==> src/rtl/bcd_pkg.sv <==
// Shared types and constants for the four-digit BCD timer.
package bcd_pkg;
  typedef enum logic [1:0] {IDLE, RUN, PAUSE, DONE} state_e;

  localparam int DIGIT_W    = 4;
  localparam int NUM_DIGITS = 4;
  localparam int PS_W       = 10;
  localparam logic [DIGIT_W-1:0] BCD_MAX = 4'd9;
endpackage

==> src/rtl/bcd_timer_ctrl_if.sv <==
// Command/status bundle between a controller and the BCD timer.
interface bcd_timer_ctrl_if;
  import bcd_pkg::*;

  logic                                     start;
  logic                                     stop;
  logic                                     clear;
  logic [NUM_DIGITS-1:0][DIGIT_W-1:0]       target;
  logic [NUM_DIGITS-1:0][DIGIT_W-1:0]       count;
  logic                                     running;
  logic                                     expired;
  logic [NUM_DIGITS-1:0]                    digit_carry;

  modport master (
    output start, stop, clear, target,
    input  count, running, expired, digit_carry
  );

  modport slave (
    input  start, stop, clear, target,
    output count, running, expired, digit_carry
  );
endinterface

==> src/rtl/bcd_digit.sv <==
// One decade counter: enable, synchronous clear, carry-out while enabled at 9.
module bcd_digit
  import bcd_pkg::*;
(
  input  logic               clk,
  input  logic               reset,
  input  logic               clr_i,
  input  logic               en_i,
  output logic [DIGIT_W-1:0] q_o,
  output logic [DIGIT_W-1:0] d_o,
  output logic               co_o
);
  logic [DIGIT_W-1:0] q_q, q_d;

  assign co_o = en_i && (q_q == BCD_MAX);

  always_comb begin
    q_d = q_q;
    if (clr_i)     q_d = '0;
    else if (en_i) q_d = co_o ? '0 : q_q + 1'b1;
  end

  always_ff @(posedge clk) begin
    if (reset) q_q <= '0;
    else       q_q <= q_d;
  end

  assign q_o = q_q;
  assign d_o = q_d;
endmodule

==> src/rtl/bcd_timer_ctrl.sv <==
// Four-digit BCD up-timer with prescaler, pause/resume and target expiry.
module bcd_timer_ctrl
  import bcd_pkg::*;
#(
  parameter int TICK_DIV = 10
) (
  input logic              clk,
  input logic              reset,
  bcd_timer_ctrl_if.slave  bus
);
  state_e                             state_q;
  logic [PS_W-1:0]                    ps_q;
  logic [NUM_DIGITS-1:0][DIGIT_W-1:0] target_q;
  logic                               running_q, expired_q;
  logic [NUM_DIGITS-1:0]              carry_q;

  logic [NUM_DIGITS-1:0][DIGIT_W-1:0] q, d;
  logic [NUM_DIGITS-1:0]              en, co;
  logic                               run_go, tick, hit;

  // stop or clear in RUN freezes the prescaler, so neither may tick
  assign run_go = (state_q == RUN) && !bus.clear && !bus.stop;
  assign tick   = run_go && (ps_q == PS_W'(TICK_DIV - 1));
  // digits never exceed 9, so a target with an illegal nibble never hits
  assign hit    = tick && (d == target_q);

  for (genvar g = 0; g < NUM_DIGITS; g++) begin : g_dig
    if (g == 0) begin : g_lsd
      assign en[g] = tick;
    end else begin : g_upper
      assign en[g] = co[g-1];
    end
    bcd_digit u_digit (
      .clk   (clk),
      .reset (reset),
      .clr_i (bus.clear),
      .en_i  (en[g]),
      .q_o   (q[g]),
      .d_o   (d[g]),
      .co_o  (co[g])
    );
  end

  always_ff @(posedge clk) begin
    if (reset) begin
      state_q   <= IDLE;
      ps_q      <= '0;
      target_q  <= '0;
      running_q <= 1'b0;
      expired_q <= 1'b0;
      carry_q   <= '0;
    end else begin
      carry_q <= co;
      if (bus.clear) begin
        state_q   <= IDLE;
        ps_q      <= '0;
        running_q <= 1'b0;
        expired_q <= 1'b0;
      end else begin
        unique case (state_q)
          IDLE: if (bus.start && !bus.stop) begin
            target_q  <= bus.target;
            ps_q      <= '0;
            state_q   <= RUN;
            running_q <= 1'b1;
          end
          RUN: begin
            if (bus.stop) begin
              state_q   <= PAUSE;
              running_q <= 1'b0;
            end else if (tick) begin
              ps_q <= '0;
              if (hit) begin
                state_q   <= DONE;
                running_q <= 1'b0;
                expired_q <= 1'b1;
              end
            end else begin
              ps_q <= ps_q + 1'b1;
            end
          end
          PAUSE: if (bus.start && !bus.stop) begin
            state_q   <= RUN;
            running_q <= 1'b1;
          end
          DONE: ;
          default: state_q <= IDLE;
        endcase
      end
    end
  end

  assign bus.count       = q;
  assign bus.running     = running_q;
  assign bus.expired     = expired_q;
  assign bus.digit_carry = carry_q;
endmodule

==> src/flat_wrapper.sv <==
// flat-port wrapper written by rule: the top's interface ports become plain ports
module bcd_timer_ctrl_flat import bcd_pkg::*;
#(
  parameter int TICK_DIV = 10
)
  (clk, reset, bus_start, bus_stop, bus_clear, bus_target, bus_count, bus_running, bus_expired, bus_digit_carry);
  bcd_timer_ctrl_if bus_i ();
  input logic clk;
  input logic reset;
  input wire logic [$bits(bus_i.start)-1:0] bus_start;
  input wire logic [$bits(bus_i.stop)-1:0] bus_stop;
  input wire logic [$bits(bus_i.clear)-1:0] bus_clear;
  input wire logic [$bits(bus_i.target)-1:0] bus_target;
  output wire logic [$bits(bus_i.count)-1:0] bus_count;
  output wire logic [$bits(bus_i.running)-1:0] bus_running;
  output wire logic [$bits(bus_i.expired)-1:0] bus_expired;
  output wire logic [$bits(bus_i.digit_carry)-1:0] bus_digit_carry;
  assign bus_i.start = bus_start;
  assign bus_i.stop = bus_stop;
  assign bus_i.clear = bus_clear;
  assign bus_i.target = bus_target;
  assign bus_count = bus_i.count;
  assign bus_running = bus_i.running;
  assign bus_expired = bus_i.expired;
  assign bus_digit_carry = bus_i.digit_carry;
  bcd_timer_ctrl #(.TICK_DIV(TICK_DIV)) u_core (.clk(clk), .reset(reset), .bus(bus_i));
endmodule
==> config.mk <==
export PLATFORM = asap7
export DESIGN_NAME = bcd_timer_ctrl_flat
export DESIGN_NICKNAME = d
export VERILOG_FILES = /design/src/rtl/bcd_pkg.sv /design/src/rtl/bcd_timer_ctrl_if.sv /design/src/rtl/bcd_digit.sv /design/src/rtl/bcd_timer_ctrl.sv /design/src/flat_wrapper.sv
export SDC_FILE = /design/constraint.sdc
export NUM_CORES = 1
export LEC_CHECK = 0
export BUFFER_PORTS_ARGS = -buffer_cell BUFx2_ASAP7_75t_R
export CORE_MARGIN = 1.5
export CORE_UTILIZATION = 48
export CORNER = WC
export CTS_BUF_LIST = BUFx4_ASAP7_75t_R BUFx8_ASAP7_75t_R
export DETAILED_ROUTE_END_ITERATION = 8
export GPL_ROUTABILITY_DRIVEN = 0
export PLACE_DENSITY = 0.7
export SYNTH_ARGS = -nofsm -noshare
export SYNTH_HDL_FRONTEND = slang
export SYNTH_SLANG_ARGS = --single-unit
==> constraint.sdc <==
# times in ps, capacitances in fF
create_clock -name clk -period 845 [get_ports clk]
set_input_delay 169 -clock clk [delete_from_list [all_inputs] [get_ports clk]]
set_output_delay 169 -clock clk [all_outputs]
set_load 5 [all_outputs]
==> asap7_excerpts/config.mk <==
# From asap7/config.mk (excerpt)
# A value set with ?= is a default, which the design's own settings replace.
export DONT_USE_CELLS          = *x1p*_ASAP7* *xp*_ASAP7*
export DONT_USE_CELLS          += SDF* ICG*
export MIN_ROUTING_LAYER       ?= M2
export MIN_CLK_ROUTING_LAYER   ?= M4
export MAX_ROUTING_LAYER       ?= M7
==> asap7_excerpts/tech.lef <==
# From asap7/lef/asap7_tech_1x_201209.lef (excerpt)
LAYER M2
  TYPE ROUTING ;
  DIRECTION HORIZONTAL ;
  WIDTH 0.018 ;
  PITCH 0.045 0.036 ;
END M2
LAYER M3
  TYPE ROUTING ;
  DIRECTION VERTICAL ;
  PITCH 0.036 ;
  WIDTH 0.018 ;
END M3
LAYER M4
  TYPE ROUTING ;
  DIRECTION HORIZONTAL ;
  PITCH 0.048 ;
  WIDTH 0.024 ;
END M4
LAYER M5
  TYPE ROUTING ;
  DIRECTION VERTICAL ;
  PITCH 0.048 ;
  WIDTH 0.024 ;
END M5
LAYER M6
  TYPE ROUTING ;
  DIRECTION HORIZONTAL ;
  PITCH 0.064 ;
  WIDTH 0.032 ;
END M6
LAYER M7
  TYPE ROUTING ;
  DIRECTION VERTICAL ;
  PITCH 0.064 ;
  WIDTH 0.032 ;
  TYPE ROUTING ;
  DIRECTION VERTICAL ;
END M7
# From asap7/lef/asap7sc7p5t_28_R_1x_220121a.lef (excerpt)
SITE asap7sc7p5t
  CLASS CORE ;
  SIZE 0.054 BY 0.270 ;
END asap7sc7p5t
==> asap7_excerpts/setRC.tcl <==
# From asap7/setRC.tcl (excerpt)
# kohm/um and fF/um, for estimates until the routed wires are extracted.
set_layer_rc -layer M2 -resistance 4.62311E-02 -capacitance 1.84542E-01
set_layer_rc -layer M3 -resistance 3.63251E-02 -capacitance 1.53955E-01
set_layer_rc -layer M4 -resistance 2.03083E-02 -capacitance 1.89434E-01
set_layer_rc -layer M5 -resistance 1.93005E-02 -capacitance 1.71593E-01
set_layer_rc -layer M6 -resistance 1.18619E-02 -capacitance 1.76146E-01
set_layer_rc -layer M7 -resistance 1.25311E-02 -capacitance 1.47030E-01
set_wire_rc -signal -resistance 3.23151E-02 -capacitance 1.73323E-01
set_wire_rc -clock -resistance 5.13971E-02 -capacitance 1.44549E-01
==> asap7_excerpts/cells.lib <==
/* Parts of the Liberty data used for synthesis and timing (excerpt, values as in the source).
   Cells: for some kinds of gate, the type with the most total area after synthesis of the first
   run. It also covers part of the worst setup path after layout of the first run. Some of that
   path's arcs have their delay table, with only the index points near the path's slews and loads.
   Of an arc's conditions, only those that set its delay on the path are kept. All files have the
   units and conditions of the first. Other cells, attributes and tables are omitted. */
/* asap7/lib/NLDM/asap7sc7p5t_INVBUF_RVT_SS_nldm_220122.lib.gz */
library (asap7sc7p5t_INVBUF_RVT_SS_nldm_211120) {
  delay_model : table_lookup;
  capacitive_load_unit (1,ff);
  leakage_power_unit : "1pW";
  time_unit : "1ps";
  voltage_unit : "1V";
  nom_temperature : 100;
  nom_voltage : 0.63;
  operating_conditions (PVT_0P63V_100C) {
    process : 1;
    temperature : 100;
    voltage : 0.63;
  }
  lu_table_template (delay_template_7x7_x1) {
    variable_1 : input_net_transition;
    variable_2 : total_output_net_capacitance;
  }
  cell (BUFx2_ASAP7_75t_R) {
    area : 0.0729;
    leakage_power () {
      value : 1885.9;
    }
    pin (Y) {
      direction : output;
      function : "A";
    }
    pin (A) {
      direction : input;
      capacitance : 0.5065;
      rise_capacitance : 0.5065;
      fall_capacitance : 0.506375;
    }
  }
  cell (INVx1_ASAP7_75t_R) {
    area : 0.04374;
    pin (Y) {
      direction : output;
      function : "!A";
      timing () {
        related_pin : "A";
        timing_sense : negative_unate;
        timing_type : combinational;
        cell_fall (delay_template_7x7_x1) {
          index_1 ("80, 160");
          index_2 ("1.44, 2.88, 5.76");
          values ( \
            "32.2549, 44.0278, 61.344", \
            "43.8698, 60.0924, 84.6722" \
          );
        }
      }
    }
    pin (A) {
      direction : input;
      capacitance : 0.578766;
      rise_capacitance : 0.578766;
      fall_capacitance : 0.578112;
    }
  }
}
/* asap7/lib/NLDM/asap7sc7p5t_OA_RVT_SS_nldm_211120.lib.gz */
library (asap7sc7p5t_OA_RVT_SS_nldm_211120) {
  cell (OA211x2_ASAP7_75t_R) {
    area : 0.11664;
    leakage_power () {
      value : 2244.72;
    }
    pin (Y) {
      direction : output;
      function : "(A1 * B * C) + (A2 * B * C)";
    }
    pin (A1) {
      direction : input;
      capacitance : 0.452518;
      rise_capacitance : 0.450054;
      fall_capacitance : 0.452518;
    }
    pin (A2) {
      direction : input;
      capacitance : 0.481403;
      rise_capacitance : 0.481403;
      fall_capacitance : 0.480953;
    }
    pin (B) {
      direction : input;
      capacitance : 0.364942;
      rise_capacitance : 0.364942;
      fall_capacitance : 0.359935;
    }
    pin (C) {
      direction : input;
      capacitance : 0.375156;
      rise_capacitance : 0.375156;
      fall_capacitance : 0.368269;
    }
  }
}
/* asap7/lib/NLDM/asap7sc7p5t_SEQ_RVT_SS_nldm_220123.lib */
library (asap7sc7p5t_SEQ_RVT_SS_nldm_220123) {
  lu_table_template (delay_template_7x7) {
    variable_1 : input_net_transition;
    variable_2 : total_output_net_capacitance;
  }
  cell (DFFHQNx1_ASAP7_75t_R) {
    area : 0.2916;
    leakage_power () {
      value : 3148.24;
    }
    pin (QN) {
      direction : output;
      function : "IQN";
      timing () {
        related_pin : "CLK";
        timing_sense : non_unate;
        timing_type : rising_edge;
        cell_rise (delay_template_7x7) {
          index_1 ("40, 80");
          index_2 ("2.88, 5.76");
          values ( \
            "101.323, 122.435", \
            "111.686, 132.8" \
          );
        }
      }
    }
    pin (CLK) {
      direction : input;
      capacitance : 0.446638;
      rise_capacitance : 0.446567;
      fall_capacitance : 0.446638;
    }
    pin (D) {
      direction : input;
      capacitance : 0.524726;
      rise_capacitance : 0.524726;
      fall_capacitance : 0.518657;
    }
    ff (IQN,IQNN) {
      clocked_on : "CLK";
      next_state : "!D";
    }
  }
}
/* asap7/lib/NLDM/asap7sc7p5t_SIMPLE_RVT_SS_nldm_211120.lib.gz */
library (asap7sc7p5t_SIMPLE_RVT_SS_nldm_211120) {
  lu_table_template (delay_template_7x7_x1) {
    variable_1 : input_net_transition;
    variable_2 : total_output_net_capacitance;
  }
  cell (NAND2x1_ASAP7_75t_R) {
    area : 0.08748;
    leakage_power () {
      value : 1019.9;
    }
    pin (Y) {
      direction : output;
      function : "(!A) + (!B)";
      timing () {
        related_pin : "B";
        timing_sense : negative_unate;
        timing_type : combinational;
        cell_rise (delay_template_7x7_x1) {
          index_1 ("20, 40");
          index_2 ("1.44, 2.88");
          values ( \
            "22.3197, 31.8669", \
            "29.3877, 39.2225" \
          );
        }
      }
    }
    pin (A) {
      direction : input;
      capacitance : 0.924899;
      rise_capacitance : 0.924899;
      fall_capacitance : 0.89242;
    }
    pin (B) {
      direction : input;
      capacitance : 0.924444;
      rise_capacitance : 0.924352;
      fall_capacitance : 0.924444;
    }
  }
  cell (OR5x2_ASAP7_75t_R) {
    area : 0.13122;
    pin (Y) {
      direction : output;
      function : "(A) + (B) + (C) + (D) + (E)";
      timing () {
        related_pin : "E";
        timing_sense : positive_unate;
        timing_type : combinational;
        cell_fall (delay_template_7x7_x1) {
          index_1 ("10, 20, 40, 80");
          index_2 ("1.44, 2.88");
          values ( \
            "87.8425, 95.9939", \
            "89.7898, 97.9336", \
            "92.9012, 101.055", \
            "98.0147, 106.168" \
          );
        }
      }
    }
    pin (A) {
      direction : input;
      capacitance : 0.482378;
      rise_capacitance : 0.482378;
      fall_capacitance : 0.475361;
    }
    pin (B) {
      direction : input;
      capacitance : 0.432073;
      rise_capacitance : 0.428502;
      fall_capacitance : 0.432073;
    }
    pin (C) {
      direction : input;
      capacitance : 0.430421;
      rise_capacitance : 0.424835;
      fall_capacitance : 0.430421;
    }
    pin (D) {
      direction : input;
      capacitance : 0.432765;
      rise_capacitance : 0.425255;
      fall_capacitance : 0.432765;
    }
    pin (E) {
      direction : input;
      capacitance : 0.470521;
      rise_capacitance : 0.460639;
      fall_capacitance : 0.470521;
    }
  }
  cell (XNOR2x2_ASAP7_75t_R) {
    area : 0.16038;
    pin (Y) {
      direction : output;
      function : "(A * B) + (!A * !B)";
      timing () {
        related_pin : "B";
        timing_sense : negative_unate;
        timing_type : combinational;
        when : "!A";
        cell_fall (delay_template_7x7_x1) {
          index_1 ("20, 40");
          index_2 ("1.44, 2.88, 5.76");
          values ( \
            "55.9515, 61.5495, 70.5937", \
            "61.3654, 66.9726, 76.0082" \
          );
        }
      }
    }
    pin (A) {
      direction : input;
      capacitance : 0.902191;
      rise_capacitance : 0.901377;
      fall_capacitance : 0.902191;
    }
    pin (B) {
      direction : input;
      capacitance : 0.858791;
      rise_capacitance : 0.858791;
      fall_capacitance : 0.773648;
    }
  }
}
# == After elaboration in Yosys (flattened, before gate mapping) ==
# Cells that the tools add are included.
# totals
reg_bits,50
inputBits,21
output_inout_bits,22
word_cells,79
# classes
add_sub_neg,5
eq_ne,13
mux,26
bitwise_logic,2
reduce_logical,20
# op_table
operator,count
$mux W4,12
$mux W10,3
$pmux W10 S2,1
$add A4 B1 Y4 const B,4
$eq A16 B16 Y1,1
$eq A4 B4 Y1 const B,4
$add A10 B1 Y10 const B,1
$eq A10 B4 Y1 const B,1
$logic_and A1 B1 Y1,9
$mux W2,4
$reduce_and A4 Y1,2
$reduce_and A3 Y1,2
$mux W1,4
$ne A2 B1 Y1 const B,2
$pmux W2 S2,1
$reduce_bool A2 Y1,2
$reduce_or A2 Y1,2
$ne A3 B2 Y1 const B,1
$ne A3 B3 Y1 const B,1
$eq A2 B1 Y1 const B,1
$eq A2 B2 Y1 const B,1
$logic_not A1 Y1,2
$logic_not A2 Y1,1
$ne A2 B2 Y1 const B,1
2 further kinds,3

# == Depth between registers and ports, before layout ==
# Gate-level depths: netlist of the first run.
# depth
depth_word,17
mapped_depth,10
depth_no_buf,9

# == Hierarchy ==
# Synthesis of the first run repeated with hierarchy kept, for this count alone.
# unflattened
hier_cells,327
area_unflattened_um2,41.772
# by_module_without_submodules
mod,n_inst,cells_per_inst,area_per_inst_um2,seq_area_each_um2
bcd_timer_ctrl,1,191,25.384,9.914
bcd_digit,4,34,4.097,1.166

# == Worst setup path after synthesis of the first run ==
# No wires, ideal clock.
# synth_path
kind,input port to flip-flop
start,in bus_stop
end,reg u_core.expired_q (netlist: u_core.bus.expired)
setup_time_ps,30.0
arrival_time_ps,617.9
required_time_ps,815.0
slack_ps,197.1
path_stages,9
path_buffers,0
path_cell_list,INVx1 AND5x1 AND4x1 XNOR2x2 AND3x1 OR4x1 OR5x1 OR3x1 AOI21x1
# synth_between
elab_chain_cells,13
elab_cells_between_ends,23
classes_between,eq/ne: 1; mux: 12; bitwise: 1; reduce/logical: 9
# synth_rtl
element,line_no,source
start: declaration,flat_wrapper.sv:11,input wire logic [$bits(bus_i.stop)-1:0] bus_stop;
$logic_not A1 Y1,bcd_timer_ctrl.sv:22,assign run_go = (state_q == RUN) && !bus.clear && !bus.stop;
$logic_and A1 B1 Y1,bcd_timer_ctrl.sv:22,
$logic_and A1 B1 Y1,bcd_timer_ctrl.sv:23,assign tick = run_go && (ps_q == PS_W'(TICK_DIV - 1));
$logic_and A1 B1 Y1 (4 in a row),bcd_digit.sv:15,assign co_o = en_i && (q_q == BCD_MAX);
$mux W4 (2 in a row),bcd_digit.sv:20,else if (en_i) q_d = co_o ? '0 : q_q + 1'b1;
$mux W4,bcd_digit.sv:19,if (clr_i) q_d = '0;
$eq A16 B16 Y1,bcd_timer_ctrl.sv:25,assign hit = tick && (d == target_q);
$logic_and A1 B1 Y1,bcd_timer_ctrl.sv:25,
$reduce_and A4 Y1 (no line) *,-,
end signal: assignment,bcd_timer_ctrl.sv:50,expired_q <= 1'b0;
end signal: assignment,bcd_timer_ctrl.sv:58,expired_q <= 1'b0;
end signal: assignment,bcd_timer_ctrl.sv:76,expired_q <= 1'b1;
end: declaration,bcd_timer_ctrl.sv:14,"logic running_q, expired_q;"
# Every way passes the cells marked *; elsewhere a longest branch is shown, timed or not.
# A chain may end at the register's enable or synchronous reset.

# == Worst setup path in the final report of the first run ==
# layout_path
start,reg u_core.g_dig[2].u_digit.q_q[2]
end,reg u_core.expired_q (netlist: u_core.bus.expired)
# layout_between
elab_chain_cells,9
elab_cells_between_ends,13
classes_between,add/sub: 1; eq/ne: 2; mux: 6; reduce/logical: 4
# layout_rtl
element,line_no,source
start: declaration,bcd_digit.sv:13,"logic [DIGIT_W-1:0] q_q, q_d;"
start signal: assignment,bcd_digit.sv:25,else q_q <= q_d;
"parallel branches: the longest is 6 deep, another holds $add A4 B1 Y4",-,
$eq A16 B16 Y1 *,bcd_timer_ctrl.sv:25,
$logic_and A1 B1 Y1 *,bcd_timer_ctrl.sv:25,
$reduce_and A4 Y1 (no line) *,-,
# Mark *: on every way between the ends.

# == The excerpt's cells in the synthesized netlist of the first run ==
# synth_cell_usage
cell,count,total_area_um2
DFFHQNx1,50,14.580
OA211x2,22,2.566
NAND2x1,29,2.537
BUFx2,29,2.114
INVx1,36,1.575
XNOR2x2,5,0.802
OR5x2,4,0.525
types not in the excerpt (31),191,20.543
all cells,366,45.242

# == Slew, load and delay along the final worst setup path of the first run ==
# Extracted parasitics: loads include the wires, and delays are computed at the effective capacitance, not at the whole load.
# layout_path_start
kind,flip-flop to flip-flop
launch_clk_at_ps,84.2
# layout_path_arcs
cell,pins,edge_in_out,wire_delay_in_ps,input_slew_ps,fanout,output_load_fF,cell_delay_ps
DFFHQNx1,CLK->QN,rise->rise,0.0,43.1,7,4.87,116.5
INVx1,A->Y,rise->fall,0.4,88.5,5,3.80,51.3
OR5x1,C->Y,fall->fall,0.5,59.4,2,1.47,83.9
OR5x2,E->Y,fall->fall,0.2,34.9,2,1.64,93.2
OR4x1,D->Y,fall->fall,0.2,33.3,1,0.94,63.8
NAND2x1,B->Y,fall->rise,0.0,25.6,2,1.51,24.7
XNOR2x2,B->Y,rise->fall,0.1,34.5,1,0.89,57.7
OR4x1,D->Y,fall->fall,0.1,16.1,3,2.61,73.3
OR3x1,A->Y,fall->fall,0.4,42.6,1,1.02,51.6
AOI21x1,A2->Y,fall->rise,0.1,22.0,1,0.67,18.9
# layout_capture
arrival_time_ps,721.2
required_time_ps,909.3
slack_ps,188.1

==> results of run 1 <==
==> where the power goes <==
part	internal, W	switching, W	leakage, nW	total (W)
Combinational	0.00000482	0.00000496	494	0.0000103
Sequential	0.0000561	0.00000103	128	0.0000573
Clock	0.00000983	0.0000188	12.1	0.0000287
==> cell families after synthesis <==
group	Yosys count
compound gates	70
buf+inv	74
flops	50
simple gates	157
xor+xnor	15
==> state kept, by name, indices dropped and copies added, names as in the netlist <==
signal and count:
u_core.state_q 2, u_core.bus.running 1, u_core.g_dig.u_digit.q_o 16, u_core.bus.digit_carry 4
u_core.ps_q 10, u_core.target_q 16, u_core.bus.expired 1
==> worst paths after layout <==
check	start	to	slack [ps]	depth (start not counted)
max reg2reg	u_core.g_dig[2].u_digit.q_o[2]	u_core.bus.expired	188	9
max	u_core.g_dig[2].u_digit.q_o[2]	u_core.bus.expired	188	9
min reg2reg	u_core.bus.expired	u_core.bus.expired	83	1
min	u_core.bus.expired	u_core.bus.expired	83	1
==> per-stage QoR <==
stage                     utilization (%)  instances  hold slack (ps)  setup WS, ps
final                                53.2        455             82.8           188
after global routing                 53.2        455             87.1           174
after CTS                            53.2        455             83.6           189
after detailed placement             52.3        447             83.5           135
after global placement               52.3        447             83.1           139
after floorplan                         -        366             75.6           197
==> per-layer routing <==
layer | GRT usage, % | routed length [µm] | vias up | share of wire [%]
M1 | - | - | 1321 | -
M2 | 16.8 | 373 | 1736 | 41
M3 | 13.5 | 428 | 194 | 47
M4 | 2.11 | 83 | 27 | 9.2
M5 | 1.22 | 20 | 0 | 2.2
M6 | 0 | 0 | 0 | 0
M7 | 0 | 0 | - | 0
==> worst register-to-register path: stages (launching register included) <==
cell	delay [ps]
DFFHQNx1_ASAP7_75t_R	117
INVx1_ASAP7_75t_R	52
OR5x1_ASAP7_75t_R	84
OR5x2_ASAP7_75t_R	93
OR4x1_ASAP7_75t_R	64
NAND2x1_ASAP7_75t_R	25
XNOR2x2_ASAP7_75t_R	58
OR4x1_ASAP7_75t_R	73
OR3x1_ASAP7_75t_R	52
AOI21x1_ASAP7_75t_R	19
==> final cells by class <==
type / instances / area (µm²)
fillers: 519 / 42.8
multi-input cells: 242 / 26.1
flip-flops and latches: 50 / 14.6
repair buffers: 45 / 3.28
well taps: 70 / 2.04
inverters: 40 / 1.85
clock buffers: 5 / 0.510
clock inverters: 3 / 0.248
==> synth_stat cells, drive strengths merged (13+ instances only) <==
| cell type | n | area share (%) |
|---|---|---|
| DFFHQN | 50 | 32 |
| INV | 40 | 4.1 |
| BUF | 34 | 6.1 |
| NAND2 | 29 | 5.6 |
| OA211 | 22 | 5.7 |
| AND3 | 21 | 4.1 |
| OR3 | 19 | 3.7 |
| OR4 | 18 | 4.2 |
| OA21 | 17 | 3.8 |
| AND4 | 15 | 3.4 |
| AND2 | 14 | 2.7 |
| OR5 | 14 | 3.7 |
| NOR2 | 13 | 2.5 |
==> placed cells by master (no fill, tap or decap), drive strengths merged <==
master / instances
AOI21: 3
AND5: 5
OAI21: 9
OA22: 1
NOR2: 13
NAND3: 1
AO31: 2
NOR3: 1
OR4: 18
INV: 43
AO21: 10
OR5: 14
OA211: 22
OAI22: 1
AND3: 21
XOR2: 8
DFFHQN: 50
OR2: 7
AOI221: 1
OA31: 4
BUF: 50
OA21: 17
AND4: 15
XNOR2: 7
NAND2: 29
AND2: 14
OR3: 19
==> out/metrics.csv, run 1 <==
metric,value,unit
max-clock-path-buffers,2,
clock.fmax,1520,MHz
syn_nets,387,
clk-insertion-delay-late,86,ps
via_total_after_detailed_routing,3278,
worst_hold_path_type,reg2reg,
slew-limit-headroom,34.7,%
grt_max_degree,21,
chipWidth,12.7,µm
synth-main-ff-cell,DFFHQNx1_ASAP7_75t_R,
grt.total_usage,6.92,%
core.rowCount,35,
finish.instance_area,48.6,µm²
cts_num_sinks,50,
critical-path-top-cell-by-count,OR4x1_ASAP7_75t_R,
grt_pass1_vias,3041,
placeableCoreArea,91.3,µm²
share_of_the_yosys_chip_area_belonging_to_registers,32.2,%
fin_crit,657,ps
setup_viol,0,
yosys.area_share.simple,33.6,%
synth_fa_ha_area_share,0,%
synth-compound-area-share,18.6,%
leakage,634,nW
io_pins,43,
route.detailed.drc,0,
detail_route.vias_per_cell,7.20,
synthToLayoutAreaGrowth,7.35,%
hpwlAfterDp,710,µm
clk_pin_slew_worst_paths,45,ps
floorplan.die_area,161,µm²
grt.overflow.total,0,
cp_top_family,simple AND/OR/NAND/NOR gates,
startpoint_type,register,
insertedDiodeCount,0,
synth_xor_area_share,5.41,%
worstSetupEndpointType,register,
crit_required,909,ps
period_share,77.7,%
total_power,0.0000962,W
finalHoldViolations,0,
wl,906,µm
critical-path-slowest-cell,DFFHQNx1_ASAP7_75t_R,
cell_chosen_for_the_clock_root,BUFx4_ASAP7_75t_R,
port_buffers,42,
fp.dieH,12.7,µm
postSynthRegisterBits,50,
power.density,1980,nW/µm²
path_cells,"INVx1, OR5x1, OR5x2, OR4x1, NAND2x1, XNOR2x2, OR4x1, OR3x1, AOI21x1",
worst_slew_pin_slew,209,ps
number_of_warning_messages_in_the_yosys_log,1,
outcome,"complete, no violations",
synth_comb_area_leader,simple AND/OR/NAND/NOR gates,
critical-path-max-stage-delay,117,ps
grt_first_pass_wirelength,1500,µm
tritoncts_clock_tree,done,
cp_max_fo,7,
cts.repair_timing.setup_buffer_count,0,
post_cts_resize_count,0,
drive_gt1_share,38.2,%
critPathBufInv,1,
synthesis.area_per_instance,0.124,µm²
ys_async_sr_fraction,0,%
drtPass1Iterations,4,
cts_inserted_buffers,5,
routedWlPerCell,1.99,µm
starting_density,49.5,%
postPlaceCellArea,47.8,µm²
netlist-cell-type-count,38,
peakVddDrop,0.806,mV
synthesis.instances,366,
drt-initial-drc-count,132,
worst_ep_arrival_time,721,ps
setup-tns-final,0,ps
ctsHtreeMaxLevel,2,
critical_path_class,reg2reg,
post_synth_instance_area,45.2,µm²
max_cap_violations,0,
finish.net_count,405,
count_of_hold_fix_buffers_inserted_at_cts,0,
rsz_0062_raised_after_global_routing,no,
final.setup_skew,6.58,ps
final-max-slew-violation-count,0,
antenna_violating_nets_post_route,0,
Power figures use the tool's default switching activity.
==> run 2: changes to the inputs <==
Settings changed: PLACE_DENSITY 0.7 to 0.72.
Clock period 845 ps to 590 ps, I/O delays scaled along.
==> run 2 against run 1 <==
  * The run now ends with negative setup slack unresolved
  * Design area up 11%
  * Maximum frequency up 8.4%
  * Clock skew up 2.4 ps
  * Non-clock buffer count up 67
  * First-iteration DRC count down 47%
  * Sequential power up 43%
  * Die area unchanged
  * Core utilization up 5.9 points
  * Critical endpoint unchanged
==> out/metrics.csv, run 2 (synthesis results as in run 1) <==
metric,value,unit
drive_gt1_share,47.6,%
leakage,765,nW
drtPass1Iterations,4,
finalHoldViolations,0,
core.rowCount,35,
r2r.worst_path.cells,10,
min_from,bus_target[0],
synthToLayoutAreaGrowth,19.2,%
clock.fmax,1650,MHz
hold_slack,72.4,ps
grt_pass1_vias,3365,
clk-insertion-delay-late,88,ps
final.setup_skew,8.97,ps
violations,negative setup slack,
power.density,2650,nW/µm²
worstReg2RegStart,u_core.ps_q[4],
detail_route.vias_per_cell,6.95,
inst_count_dp,509,
cts_num_sinks,50,
hpwlAfterDp,782,µm
timing.hold.worst_endpoint,u_core.target_q[0],
hold_path_depth,2,
r2r_end,u_core.bus.expired,
count_of_hold_fix_buffers_inserted_at_cts,0,
worstSetupEndpointType,register,
finish.net_count,472,
wl,981,µm
slew-limit-headroom,52.5,%
route.detailed.drc,0,
grt.overflow.total,0,
peakVddDrop,1.26,mV
ctsHtreeMaxLevel,2,
outcome,finished with violations,
layout.cells.most_common,BUFx2_ASAP7_75t_R,
critical_path_class,reg2reg,
critical-path-max-stage-delay,90,ps
io_pins,43,
cts_inserted_buffers,5,
post-route-util,59.1,%
worst_ep_arrival_time,672,ps
fin_crit,606,ps
total_power,0.000143,W
drt-initial-drc-count,70,
placeableCoreArea,91.3,µm²
antenna_violating_nets_post_route,0,
worst_reg_to_reg_setup_slack,-16,ps
period_share,103,%
floorplan.die_area,161,µm²
critical-path-slowest-cell,DFFHQNx1_ASAP7_75t_R,
setup_viol,3,
tritoncts_clock_tree,done,
final-max-slew-violation-count,0,
final.fill_count,517,
rsz_0062_raised_after_global_routing,yes,
startpoint_type,register,
cell_chosen_for_the_clock_root,BUFx4_ASAP7_75t_R,
clk_pin_slew_worst_paths,49,ps
fp.dieH,12.7,µm
chipWidth,12.7,µm
detailedPlace.worstSlack,-42.8,ps
max_cap_violations,0,
grt_max_degree,33,
crit_required,656,ps
layout_common_cells,"BUFx2_ASAP7_75t_R, DFFHQNx1_ASAP7_75t_R, INVx1_ASAP7_75t_R",
finalNonFillerCells,522,
via_total_after_detailed_routing,3630,
grt_first_pass_wirelength,1600,µm
port_buffers,42,
starting_density,49.5,%
timing.final.ws_setup,-16.1,ps
path_cells,"AND4x1, AND4x2, NAND3x2, BUFx6f, OA211x2, OR5x1, AND5x1, OR4x1, OR3x1, AOI21x1",
insertedDiodeCount,0,
worst_slew_pin_slew,152,ps
max-clock-path-buffers,2,
routedWlPerCell,1.88,µm
cp_max_fo,7,
grt.total_usage,7.37,%
worst_hold_path_type,in2reg,
## run 2: cell types whose count changed in the layout (fill, tap and decap cells not counted)
cell,delta
INVx3_ASAP7_75t_R,-1
BUFx8_ASAP7_75t_R,+1
BUFx3_ASAP7_75t_R,+4
BUFx6f_ASAP7_75t_R,+4
INVx4_ASAP7_75t_R,+1
INVx1_ASAP7_75t_R,-1
BUFx2_ASAP7_75t_R,+59
## run 2: metal layers
metal	share of wire, %	routed length (µm)	track usage, %
M5	2.0	20	1.47
M2	41	405	17.7
M4	8.8	86	1.97
M3	48	468	14.6
M6	0	0	0
M7	0	0	0
## run 2: timing repair
action	in CTS	in global routing
setup buffers	4	1
setup endpoints to repair	3	3
endpoints found under the hold margin	0	0
gates resized for setup	1	1
gates cloned	0	0
pin swaps	10	4
## run 2: worst max-delay path by stage
stage	cells past startpoint	from	to
2_1_floorplan	10	u_core.g_dig[0].u_digit.q_o[2]	u_core.bus.expired
3_3_place_gp	9	bus_stop	u_core.bus.expired
3_5_place_dp	9	bus_stop	u_core.bus.expired
4_1_cts	9	u_core.ps_q[4]	u_core.bus.expired
5_1_grt	9	u_core.ps_q[4]	u_core.bus.expired
6_report	10	u_core.ps_q[4]	u_core.bus.expired
## run 2: critical path: cells and delay by family (launching register included)
family	cells	cell delay [ps]
and+or+nand+nor	7	392
DFF	1	90
AOI/OAI and AO/OA	2	66
buffers and inverters	1	37
## run 2: cell type report
type	count	area, µm²	area share (%)
Clock buffer	6	0.685	1.27
Clock inverter	2	0.204	0.378
Multi-Input combinational cell	242	26.1	48.3
Inverter	40	1.87	3.46
Sequential cell	50	14.6	27.0
Timing Repair Buffer	112	8.51	15.8
Tap cell	70	2.04	3.78
## run 2: per-stage QoR
step | instance area (µm²) | TNS (ps)
3_5_place_dp | 52.6 | -114
6_report | 53.9 | -33.8
5_1_grt | 53.9 | -66.6
3_3_place_gp | 52.6 | -109
4_1_cts | 53.8 | -29.7
2_1_floorplan | 45.3 | -77.0
## run 2: power by group
part | leakage (nW) | internal, W | switching, W
clock network | 15.1 | 0.0000183 | 0.0000272
registers | 128 | 0.0000804 | 0.00000148
logic | 622 | 0.00000743 | 0.00000737
==> run 3: changes to the inputs <==
Settings changed: MAX_ROUTING_LAYER from default to M5, SETUP_SLACK_MARGIN from default to 30.0.
==> run 3 against run 2 <==
  * The flow still finishes with violations (negative setup slack)
  * Critical path type unchanged
  * Highest routed layer unchanged
  * Core utilization about the same
  * Non-clock buffer count is the same
  * Via count is 0.11% lower
  * Hold slack better by 2.2 ps
  * Global-route usage up 2.2 points
  * Largest cell class unchanged
  * First-iteration DRC count rose by 23%
  * Sequential power about the same
  * Clock skew decreased by 2.0 ps
==> out/metrics.csv, run 3 (synthesis results as in run 1) <==
metric,value,unit
outcome,finished with violations,
violations,negative setup slack,
clk-insertion-delay-late,86,ps
critical-path-slowest-cell,DFFHQNx1_ASAP7_75t_R,
rsz_0062_raised_after_global_routing,yes,
setup-tns-final,-33.3,ps
power.density,2620,nW/µm²
chipWidth,12.7,µm
layout.cells.most_common,BUFx2_ASAP7_75t_R,
clk_pin_slew_worst_paths,44,ps
final-max-slew-violation-count,0,
detailedPlace.worstSlack,-45.7,ps
finish.instance_area,53.9,µm²
period_share,102,%
max_cap_violations,0,
max-clock-path-buffers,2,
ctsHtreeMaxLevel,2,
peakVddDrop,0.960,mV
detail_route.vias_per_cell,6.95,
startpoint_type,register,
cts_num_sinks,50,
critical_path_class,reg2reg,
setup_viol,3,
final.setup_skew,6.95,ps
drtPass1Iterations,2,
worst_ep_arrival_time,670,ps
placeableCoreArea,91.3,µm²
core.rowCount,35,
cts_inserted_buffers,5,
routedWlPerCell,1.88,µm
grt_pass1_vias,3313,
grt_first_pass_wirelength,1570,µm
worst_slew_pin_slew,155,ps
path_cells,"AND4x1, AND4x2, NAND3x2, BUFx6f, OA211x2, OR5x1, AND5x1, OR4x1, OR3x1, AOI21x1",
insertedDiodeCount,0,
floorplan.die_area,161,µm²
worstSetupEndpointType,register,
route.detailed.drc,0,
timing.final.ws_setup,-14.5,ps
count_of_hold_fix_buffers_inserted_at_cts,0,
clock.fmax,1650,MHz
leakage,765,nW
crit_required,655,ps
finalHoldViolations,0,
layout_common_cells,"BUFx2_ASAP7_75t_R, DFFHQNx1_ASAP7_75t_R, INVx1_ASAP7_75t_R",
port_buffers,42,
starting_density,49.5,%
drive_gt1_share,47.6,%
hpwlAfterDp,779,µm
grt_max_degree,33,
via_total_after_detailed_routing,3626,
synthToLayoutAreaGrowth,19.1,%
finish.net_count,472,
tritoncts_clock_tree,done,
drt-initial-drc-count,86,
postPlaceCellArea,52.6,µm²
fp.dieH,12.7,µm
grt.overflow.total,0,
antenna_violating_nets_post_route,0,
cell_chosen_for_the_clock_root,BUFx4_ASAP7_75t_R,
wl,980,µm
critical-path-max-stage-delay,89,ps
post-route-util,59.0,%
io_pins,43,
fin_crit,605,ps
grt.total_usage,9.55,%
slew-limit-headroom,51.6,%
worst_hold_path_type,in2reg,
cp_max_fo,7,
==> run 3: cell types whose count changed in the layout (fill, tap and decap cells not counted) <==
cell               previous run  this run
BUFx2_ASAP7_75t_R           104       103
BUFx3_ASAP7_75t_R             4         5
INVx3_ASAP7_75t_R             1         3
INVx4_ASAP7_75t_R             2         1
INVx6_ASAP7_75t_R             1         0
==> run 3: stage by stage <==
stage	hold slack (ps)	power [W]	instances
final	74.5	0.000141	522
after global routing	69.2	0.000145	522
after CTS	75.2	0.000141	520
after detailed placement	85.8	0.000101	509
after global placement	84.5	0.000101	509
after floorplan	75.6	0.0000983	366
==> run 3: path summary, 6_finish.rpt <==
check / start / to / slack (ps) / depth (start not counted)
max: u_core.ps_q[5] / u_core.bus.expired / -15 / 10
min: bus_target[4] / u_core.target_q[4] / 75 / 2
max reg2reg: u_core.ps_q[5] / u_core.bus.expired / -15 / 10
min reg2reg: u_core.bus.expired / u_core.bus.expired / 84 / 1
==> run 3: repair_timing <==
item | 4_1_cts | 5_1_grt
setup endpoints to repair | 3 | 3
setup buffers | 3 | 2
resized for setup | 1 | 1
pin swaps | 11 | 8
==> run 3: area by class of cell <==
cell class / instances / area (µm²)
sequential: 50 / 14.6
inverter: 40 / 1.87
fill: 516 / 37.4
tap: 70 / 2.04
timing repair buffer: 112 / 8.53
clock buffer: 6 / 0.685
multi-input combinational: 242 / 26.1
clock inverter: 2 / 0.146
==> run 3: routing by layer <==
metal | wire (µm) | track usage (%)
M2 | 403 | 17.7
M7 | 0 | -
M4 | 84 | 1.80
M5 | 26 | 1.80
M6 | 0 | -
M3 | 465 | 14.3
==> run 3: worst max-delay path: cells and delay by family, from the launching register on <==
kind            cells  cell delay [ps]
flops               1               89
compound gates      2               65
simple gates        7              392
buf+inv             1               37
==> run 3: where the power goes <==
group	internal, W	switching [W]	total (W)
sequential	0.0000804	0.00000145	0.0000820
clock	0.0000177	0.0000259	0.0000436
combinational	0.00000743	0.00000739	0.0000154
